`src/rtl/bsg_mul_iterative_booth_gen_if.sv`:
```
`default_nettype none
// ============================================================================
// Module  : bsg_mul_iterative_booth_gen_if
// Brief   : Request/result handshake bundle for the iterative Booth multiplier.
// Revision: 1.0
// ============================================================================
interface bsg_mul_iterative_booth_gen_if #(
  parameter int width_p = 64
);
  logic                   v_i;
  logic                   ready_o;
  logic [width_p-1:0]     opA_i;
  logic [width_p-1:0]     opB_i;
  logic                   opA_signed_i;
  logic                   opB_signed_i;
  logic                   cancel_i;
  logic                   v_o;
  logic [2*width_p-1:0]   result_o;
  logic                   yumi_i;

  modport master (
    output v_i, opA_i, opB_i, opA_signed_i, opB_signed_i, cancel_i, yumi_i,
    input  ready_o, v_o, result_o
  );

  modport slave (
    input  v_i, opA_i, opB_i, opA_signed_i, opB_signed_i, cancel_i, yumi_i,
    output ready_o, v_o, result_o
  );
endinterface
`default_nettype wire

```
`src/rtl/bsg_mul_iterative_booth_gen.sv`:
```
`default_nettype none
// ============================================================================
// Module  : bsg_mul_iterative_booth_gen
// Brief   : Iterative radix-4 Booth multiplier, carry-save accumulate + final CPA.
// Revision: 1.0
// ============================================================================
module bsg_mul_iterative_booth_gen #(
  parameter int width_p     = 64,
  parameter int stride_p    = 16,
  parameter int early_out_p = 1
) (
  input  logic                        clk_i,
  input  logic                        reset_n_i,
  bsg_mul_iterative_booth_gen_if.slave bus
);

  localparam int C_ACC_W  = 2*width_p + stride_p + 4;
  localparam int C_B_W    = width_p + 3;
  localparam int C_DIGITS = stride_p / 2;
  localparam int C_K_MAX  = (width_p + 2 + stride_p - 1) / stride_p;
  localparam int C_CNT_W  = $clog2(C_K_MAX + 1);

  typedef enum logic [1:0] {
    S_IDLE = 2'd0,
    S_CALC = 2'd1,
    S_CPA  = 2'd2,
    S_DONE = 2'd3
  } state_e;

  state_e                 state_q,  state_d;
  logic [C_ACC_W-1:0]     a_q,      a_d;
  logic [C_ACC_W-1:0]     sum_q,    sum_d;
  logic [C_ACC_W-1:0]     carry_q,  carry_d;
  logic [C_B_W-1:0]       b_q,      b_d;
  logic [C_CNT_W-1:0]     cnt_q,    cnt_d;
  logic [2*width_p-1:0]   result_q, result_d;

  logic [C_ACC_W-1:0]     w_csa_s, w_csa_c, w_nxt_s, w_pp, w_mag, w_neg;
  logic [2:0]             w_trip;
  logic                   w_one, w_two, w_dneg;
  logic [C_B_W-1:0]       w_b_shift;
  logic                   w_rem_zero, w_last;

  // b_q[0] is the Booth overlap bit b[-1]; a_q carries the multiplicand
  // pre-shifted to the weight of the digits retired this cycle.
  always_comb begin
    w_csa_s = sum_q;
    w_csa_c = carry_q;
    w_neg   = '0;
    w_trip  = '0;
    w_one   = 1'b0;
    w_two   = 1'b0;
    w_dneg  = 1'b0;
    w_mag   = '0;
    w_pp    = '0;
    w_nxt_s = '0;
    for (int j = 0; j < C_DIGITS; j++) begin
      w_trip   = b_q[2*j +: 3];
      w_one    = w_trip[1] ^ w_trip[0];
      w_two    = (w_trip[2] & ~w_trip[1] & ~w_trip[0]) | (~w_trip[2] & w_trip[1] & w_trip[0]);
      w_dneg   = w_trip[2] & ~(w_trip[1] & w_trip[0]);
      w_mag    = w_two ? (a_q << 1) : (w_one ? a_q : '0);
      w_pp     = (w_dneg ? ~w_mag : w_mag) << (2*j);
      w_neg[2*j] = w_dneg;
      w_nxt_s  = w_csa_s ^ w_csa_c ^ w_pp;
      w_csa_c  = ((w_csa_s & w_csa_c) | (w_csa_s & w_pp) | (w_csa_c & w_pp)) << 1;
      w_csa_s  = w_nxt_s;
    end
    // The +1 of every one's-complement negation enters as one extra row.
    w_nxt_s = w_csa_s ^ w_csa_c ^ w_neg;
    w_csa_c = ((w_csa_s & w_csa_c) | (w_csa_s & w_neg) | (w_csa_c & w_neg)) << 1;
    w_csa_s = w_nxt_s;
  end

  assign w_b_shift  = $signed(b_q) >>> stride_p;
  assign w_rem_zero = (w_b_shift == '0) || (&w_b_shift);
  assign w_last     = (cnt_q == C_CNT_W'(C_K_MAX - 1));

  always_comb begin
    state_d  = state_q;
    a_d      = a_q;
    b_d      = b_q;
    sum_d    = sum_q;
    carry_d  = carry_q;
    cnt_d    = cnt_q;
    result_d = result_q;
    case (state_q)
      S_IDLE: begin
        if (bus.v_i) begin
          a_d     = {{(C_ACC_W-width_p){bus.opA_signed_i & bus.opA_i[width_p-1]}}, bus.opA_i};
          b_d     = {{2{bus.opB_signed_i & bus.opB_i[width_p-1]}}, bus.opB_i, 1'b0};
          sum_d   = '0;
          carry_d = '0;
          cnt_d   = '0;
          state_d = S_CALC;
        end
      end
      S_CALC: begin
        if (bus.cancel_i) begin
          state_d = S_IDLE;
        end else begin
          sum_d   = w_csa_s;
          carry_d = w_csa_c;
          a_d     = a_q << stride_p;
          b_d     = w_b_shift;
          cnt_d   = cnt_q + C_CNT_W'(1);
          if (w_last || ((early_out_p != 0) && w_rem_zero)) begin
            state_d = S_CPA;
          end
        end
      end
      S_CPA: begin
        if (bus.cancel_i) begin
          state_d = S_IDLE;
        end else begin
          result_d = sum_q[2*width_p-1:0] + carry_q[2*width_p-1:0];
          state_d  = S_DONE;
        end
      end
      S_DONE: begin
        if (bus.cancel_i || bus.yumi_i) begin
          state_d = S_IDLE;
        end
      end
      default: state_d = S_IDLE;
    endcase
  end

  always_ff @(posedge clk_i or negedge reset_n_i) begin
    if (!reset_n_i) begin
      state_q  <= S_IDLE;
      a_q      <= '0;
      b_q      <= '0;
      sum_q    <= '0;
      carry_q  <= '0;
      cnt_q    <= '0;
      result_q <= '0;
    end else begin
      state_q  <= state_d;
      a_q      <= a_d;
      b_q      <= b_d;
      sum_q    <= sum_d;
      carry_q  <= carry_d;
      cnt_q    <= cnt_d;
      result_q <= result_d;
    end
  end

  assign bus.ready_o  = (state_q == S_IDLE);
  assign bus.v_o      = (state_q == S_DONE);
  assign bus.result_o = result_q;

endmodule
`default_nettype wire
```
`src/flat_wrapper.sv`:
```
// flat-port wrapper written by rule: the top's interface ports become plain ports
module bsg_mul_iterative_booth_gen_flat 
#(
  parameter int width_p     = 64,
  parameter int stride_p    = 16,
  parameter int early_out_p = 1
)
  (clk_i, reset_n_i, bus_v_i, bus_opA_i, bus_opB_i, bus_opA_signed_i, bus_opB_signed_i, bus_cancel_i, bus_yumi_i, bus_ready_o, bus_v_o, bus_result_o);
  bsg_mul_iterative_booth_gen_if #(.width_p(width_p)) bus_i ();
  input  logic clk_i;
  input  logic reset_n_i;
  input wire logic [$bits(bus_i.v_i)-1:0] bus_v_i;
  input wire logic [$bits(bus_i.opA_i)-1:0] bus_opA_i;
  input wire logic [$bits(bus_i.opB_i)-1:0] bus_opB_i;
  input wire logic [$bits(bus_i.opA_signed_i)-1:0] bus_opA_signed_i;
  input wire logic [$bits(bus_i.opB_signed_i)-1:0] bus_opB_signed_i;
  input wire logic [$bits(bus_i.cancel_i)-1:0] bus_cancel_i;
  input wire logic [$bits(bus_i.yumi_i)-1:0] bus_yumi_i;
  output wire logic [$bits(bus_i.ready_o)-1:0] bus_ready_o;
  output wire logic [$bits(bus_i.v_o)-1:0] bus_v_o;
  output wire logic [$bits(bus_i.result_o)-1:0] bus_result_o;
  assign bus_i.v_i = bus_v_i;
  assign bus_i.opA_i = bus_opA_i;
  assign bus_i.opB_i = bus_opB_i;
  assign bus_i.opA_signed_i = bus_opA_signed_i;
  assign bus_i.opB_signed_i = bus_opB_signed_i;
  assign bus_i.cancel_i = bus_cancel_i;
  assign bus_i.yumi_i = bus_yumi_i;
  assign bus_ready_o = bus_i.ready_o;
  assign bus_v_o = bus_i.v_o;
  assign bus_result_o = bus_i.result_o;
  bsg_mul_iterative_booth_gen #(.width_p(width_p), .stride_p(stride_p), .early_out_p(early_out_p)) u_core (.clk_i(clk_i), .reset_n_i(reset_n_i), .bus(bus_i));
endmodule
```
`config.mk`:
```
export PLATFORM = ihp-sg13g2
export DESIGN_NAME = bsg_mul_iterative_booth_gen_flat
export DESIGN_NICKNAME = d
export VERILOG_FILES = /design/src/rtl/bsg_mul_iterative_booth_gen_if.sv /design/src/rtl/bsg_mul_iterative_booth_gen.sv /design/src/flat_wrapper.sv
export SDC_FILE = /design/constraint.sdc
export NUM_CORES = 2
export LEC_CHECK = 0
export BUFFER_PORTS_ARGS = -buffer_cell sg13g2_buf_4
export CORE_AREA = 18 18 548 551
export DETAILED_ROUTE_END_ITERATION = 8
export DIE_AREA = 0 0 566 569
export PLACE_DENSITY = 0.83
export SLEW_MARGIN = 5
export SYNTH_ARGS = -nofsm -noshare
export SYNTH_HDL_FRONTEND = slang
export SYNTH_SLANG_ARGS = --single-unit
```
`constraint.sdc`:
```
create_clock -name clk_i -period 3.9 [get_ports clk_i]
set_input_delay 0.585 -clock clk_i [delete_from_list [all_inputs] [get_ports clk_i]]
set_output_delay 0.585 -clock clk_i [all_outputs]
set_load 0.01 [all_outputs]
```
Word level (Yosys, flattened, before mapping)
Index checks and enable logic that the tools add are counted.
Widths: inputs -> output; s select.
- flip-flop bits (word level): 644
- input port bits: 135
- word-level logic and storage cells: 237
- add/sub/neg operators: 2
- equality and inequality tests: 8
- multiplexer cells: 44
- bitwise gates (word level): 164
- reductions and logical operators: 11
- operator list (operator ; count):
    $and 147x147->147 ; 25
    $or 147x147->147 ; 18
    $xor 148x148->148 ; 17
    $mux 148 ; 8
    $pmux 148 s2 ; 3
    $mux 146 ; 3
    $mux 144 ; 3
    $mux 142 ; 3
    $mux 140 ; 3
    $mux 138 ; 3
    $mux 136 ; 3
    $mux 134 ; 3
    $and 147x15->147 ; 2
    $not 148->148 ; 1
    $xor 148x15->148 ; 1
    $not 146->146 ; 1
    $not 144->144 ; 1
    $not 142->142 ; 1
    $not 140->140 ; 1
    $not 138->138 ; 1
    $not 136->136 ; 1
    $not 134->134 ; 1
    $pmux 67 s2 ; 1
    $add 128x128->128 ; 1
    24 further kinds ; 124

Longest topological paths before layout
- word-level depth: 36
- mapped depth: 28

Worst setup path after synthesis
OpenSTA, ideal clock, no wires.
- path type: register -> register
- start: reg u_core.b_q[1]
- end: reg u_core.sum_q[65]
- setup time: 126 ps
- arrival time: 2903 ps
- data required time: 3774 ps
- path slack: 870 ps
- cell stages (with the launch flop): 26
- period minus slack after synthesis: 3030 ps
- path through: dfrbpq_1 > buf_16 > and2_1 > buf_4 > buf_8 > buf_8 > a22oi_1 > buf_1 > nand3_1 > a21o_1 > buf_1 > a21o_1 > buf_1 > a221oi_1 > nand4_1 > xnor2_1 > xor2_1 > xnor2_1 > xnor2_1 > xor2_1 > xnor2_1 > xnor2_1 > xnor2_1 > xor2_1 > xnor2_1 > o21ai_1
- cells in the longest elaborated chain, start to end: 35
- ends and longest elaborated chain (element ; RTL line ; text):
    from (decl) ; bsg_mul_iterative_booth_gen.sv:34 ; logic [C_B_W-1:0] b_q, b_d;
    from (signal assigned) ; bsg_mul_iterative_booth_gen.sv:133 ; b_q <= '0;
    from (signal assigned) ; bsg_mul_iterative_booth_gen.sv:141 ; b_q <= b_d;
    $not 1->1 ; bsg_mul_iterative_booth_gen.sv:60 ; w_two = (w_trip[2] & ~w_trip[1] & ~w_trip[0]) | (~w_trip[2] & w_trip[1] & w_trip[0]);
    $and 1x1->1 (2 in a row) ; bsg_mul_iterative_booth_gen.sv:60 ;
    $or 1x1->1 ; bsg_mul_iterative_booth_gen.sv:60 ;
    $mux 148 ; bsg_mul_iterative_booth_gen.sv:62 ; w_mag = w_two ? (a_q << 1) : (w_one ? a_q : '0);
    $not 148->148 ; bsg_mul_iterative_booth_gen.sv:63 ; w_pp = (w_dneg ? ~w_mag : w_mag) << (2*j);
    $mux 148 * ; bsg_mul_iterative_booth_gen.sv:63 ;
    $and 147x147->147 ; bsg_mul_iterative_booth_gen.sv:66 ; w_csa_c = ((w_csa_s & w_csa_c) | (w_csa_s & w_pp) | (w_csa_c & w_pp)) << 1;
    $or 147x147->147 (2 in a row) ; bsg_mul_iterative_booth_gen.sv:66 ;
    [... 15 more ...] ; n/a ;
    $and 147x147->147 ; bsg_mul_iterative_booth_gen.sv:66 ;
    $or 147x147->147 (2 in a row) ; bsg_mul_iterative_booth_gen.sv:66 ;
    $and 147x147->147 ; bsg_mul_iterative_booth_gen.sv:66 ;
    $or 147x147->147 (2 in a row) ; bsg_mul_iterative_booth_gen.sv:66 ;
    $xor 148x148->148 * ; bsg_mul_iterative_booth_gen.sv:70 ; w_nxt_s = w_csa_s ^ w_csa_c ^ w_neg;
    $xor 148x15->148 * ; bsg_mul_iterative_booth_gen.sv:70 ;
    $mux 148 * ; bsg_mul_iterative_booth_gen.sv:99 ; if (bus.cancel_i) begin
    $pmux 148 s2 * ; bsg_mul_iterative_booth_gen.sv:87 ; case (state_q)
    to (signal assigned) ; bsg_mul_iterative_booth_gen.sv:142 ; sum_q <= sum_d;
    to (decl) ; bsg_mul_iterative_booth_gen.sv:32 ; logic [C_ACC_W-1:0] sum_q, sum_d;
Every way passes the cells marked *; elsewhere a longest branch is shown, timed or not. The select of a mux whose other input is x is not followed.
A chain may end at the register's enable or synchronous reset.

Worst setup path in the final report
- start: reg u_core.sum_q[4]
- end: reg u_core.result_q[99], in the netlist u_core.bus.result_o[99]
- cells in the longest elaborated chain, start to end: 1
- ends and longest elaborated chain (element ; RTL line ; text):
    $add 128x128->128 ; bsg_mul_iterative_booth_gen.sv:116 ; result_d = sum_q[2*width_p-1:0] + carry_q[2*width_p-1:0];
    to (signal assigned) ; bsg_mul_iterative_booth_gen.sv:145 ; result_q <= result_d;
    to (decl) ; bsg_mul_iterative_booth_gen.sv:36 ; logic [2*width_p-1:0] result_q, result_d;
No other way between the ends.

==> results.json <==
{
  "portBuffers": 264,
  "tightest_slew_ns": 0.942,
  "synth_area_um2": 187000,
  "start_util": 0.669,
  "grt.overflow.total": 0,
  "hp-class": "reg -> reg",
  "violations": "max-fanout violations, negative setup slack",
  "cp-startpoint": "u_core.sum_q[4]",
  "rsz0062_at_grt": "yes",
  "die_x_um": 566,
  "placementRows": 140,
  "drc": 0,
  "crit_type": "reg -> reg",
  "synth_seq_cells": 579,
  "clockBufferDepth": 3,
  "io_pins": 265,
  "maxCapViolations": 0,
  "drv_fanout": 3,
  "placed_cell_area_um2": 182000,
  "cts_buffers": 90,
  "cts.htree.levels": 4,
  "first_global_vias": 101000,
  "dp_hpwl_um": 421000,
  "grtUsageTotal": 0.196,
  "drv_slew": 0,
  "ys.flop_type": "dfrbpq_1",
  "cp_max_fo": 6,
  "clk_latency_ns": 0.38,
  "antenna_left": 0,
  "finalHoldViolCount": 0,
  "rr_worst_depth": 32,
  "arrival_ns": 4.25,
  "clk_pin_slew_ns": 0.03,
  "avgSynthCellArea_um2": 11.4,
  "synth_seq_area_share": 0.151,
  "setup_viol": 3,
  "dr.pass1.iters": 8,
  "final.min_clock_period_ns": 4.02,
  "routedWlPerCell_um": 32.2,
  "reg2reg_to": "u_core.bus.result_o[99]",
  "nWellTaps": 0,
  "tritoncts": "built",
  "regToRegSetupSlack_ns": -0.12,
  "ys_types": 37,
  "areaGrowthSynthToFinish_pct": 1.43,
  "wl_um": 519000,
  "clockRootBuffer": "buf_16",
  "synthCells": 16400,
  "slowest_delay_ns": 0.26,
  "fmax_ghz": 0.249,
  "status": "finished with violations",
  "worst_slack_ns": -0.119,
  "cp-endpoint": "u_core.bus.result_o[99]",
  "ys_warn_count": 1,
  "crit_required_ns": 4.13,
  "antenna_found_initial": 2,
  "finClkSkew_ns": 0.0200,
  "cp_slowest_cell": "dfrbpq_1",
  "drtIter0Drc": 12700,
  "fp.dieH_um": 569,
  "grt_pass1_wl_um": 748000,
  "fin_crit_sh": 1.03,
  "tns_ns": -0.268,
  "drive_gt1_frac": 0.0568,
  "vias": 116000,
  "slew-limit-headroom": 0.624,
  "nNetsFinal": 16300,
  "dieArea_um2": 322000,
  "fill_cells": 14600,
  "worst_setup_path_end_kind": "flip-flop",
  "synth_fp_nets": 16600,
  "r2r-start": "u_core.sum_q[4]",
  "start_kind": "flip-flop",
  "final_area_um2": 190000,
  "path_common_cell": "buf_1",
  "grt_max_degree": 17,
  "hold_buffers": 0,
  "coreArea_um2": 280000,
  "via_per_inst": 7.21,
  "globalplace.congestion": 0.598,
  "cts_sinks": 579
}
[cell families after synthesis]
group,after synthesis,share of synthesized area
AO/OA/AOI/OAI,4311,0.241
XOR/XNOR,2828,0.219
buffers and inverters,3254,0.138
flip-flops,579,0.151
multiplexers,90,0.00892
AND/OR/NAND/NOR,5356,0.241
[worst max-delay path, delay by kind of cell (launching register included)]
kind	cells	cell delay, ns
AO/OA/AOI/OAI	8	1.33
flip-flops	1	0.26
buffers and inverters	19	1.68
AND/OR/NAND/NOR	4	0.45
XOR/XNOR	1	0.10
[placed cells by master (no fill, tap or decap), types with 161 or more instances in the layout]
master and instances:
a21oi_1 1164, and3_1 161, nor3_1 320, nand3_1 478
nand2b_1 178, nand2_1 1404, and2_1 323, nor2b_1 262
buf_1 1663, xor2_1 1200, buf_4 331, nor2_1 1578
a22oi_1 330, a21o_1 427, dfrbpq_1 571, inv_1 512
a221oi_1 729, xnor2_1 1628, buf_2 312, o21ai_1 1607
[cells in the mapped netlist, drive strengths merged (99+ instances only)]
cell type	n	area [um2]
or3	133	1690
nor4	126	1420
a21o	432	5490
and2	325	2950
nand4	99	1080
nand2	1409	10200
dfrbpq	579	28400
o21ai	1607	14600
xnor2	1628	23600
nor3	343	3210
buf	2741	23100
nand3	478	4340
nor2	1594	11600
a22oi	330	3580
inv	513	2800
and3	162	2060
xor2	1200	17400
a21oi	1213	11000
nand2b	179	1620
a221oi	729	10600
or2	152	1380
nor2b	266	2410
[state kept, by name, summed over array words and instances, names as in the netlist]
register / flops
u_core.state_q: 2
u_core.sum_q: 128
u_core.bus.result_o: 128
u_core.a_q: 128
u_core.b_q: 67
u_core.carry_q: 123
u_core.cnt_q: 3
[stage by stage]
step / utilization / std cells / worst slack [ns] / hold WS (ns)
2_1_floorplan: - / 16400 / 0.870 / 0.270
3_3_place_gp: 0.649 / 15600 / -0.434 / 0.271
3_5_place_dp: 0.649 / 15600 / -0.495 / 0.278
4_1_cts: 0.667 / 15800 / -0.123 / 0.201
5_1_grt: 0.678 / 16100 / -0.458 / 0.165
6_report: 0.679 / 16100 / -0.119 / 0.282
[metal layers]
layer	track usage	wire (um)	vias up
Metal5	0.00298	5230	-
Metal4	0.0345	74300	456
Metal3	0.320	230000	8835
Metal2	0.437	210000	52800
Metal1	-	-	54300
[layout make-up]
cell class              instances  area, um2  share of cell area
clock inverters                 2       16.3           0.0000859
inverters                     513       2800              0.0147
diodes                         12       65.3            0.000344
flip-flops and latches        579      28400               0.149
clock buffers                  97       4400              0.0231
repair buffers               2353      20800               0.110
multi-input cells           12600     134000               0.703
[how the worst min path moves through the flow]
stage	from	to	slack, ns	depth (start not counted)
final	u_core.bus.result_o[73]	u_core.bus.result_o[73]	0.28	2
after floorplan	u_core.sum_q[127]	u_core.sum_q[127]	0.27	2
after CTS	bus_cancel_i	u_core.state_q[1]	0.20	2
after detailed placement	u_core.bus.result_o[34]	u_core.bus.result_o[34]	0.28	2
after global placement	u_core.a_q[27]	u_core.a_q[27]	0.27	2
after global routing	bus_cancel_i	u_core.state_q[1]	0.17	2
[what timing repair did]
| action | 4_1_cts | 5_1_grt |
|---|---|---|
| endpoints found under the hold margin | 0 | 0 |
| pin swaps | 20 | 269 |
| setup buffers | 80 | 347 |
| gates resized for setup | 8 | 152 |
| endpoints found under the setup margin | 5 | 266 |
Power is not shown: default switching activity piles up to over one toggle a cycle in this logic, so the estimate is an artifact.
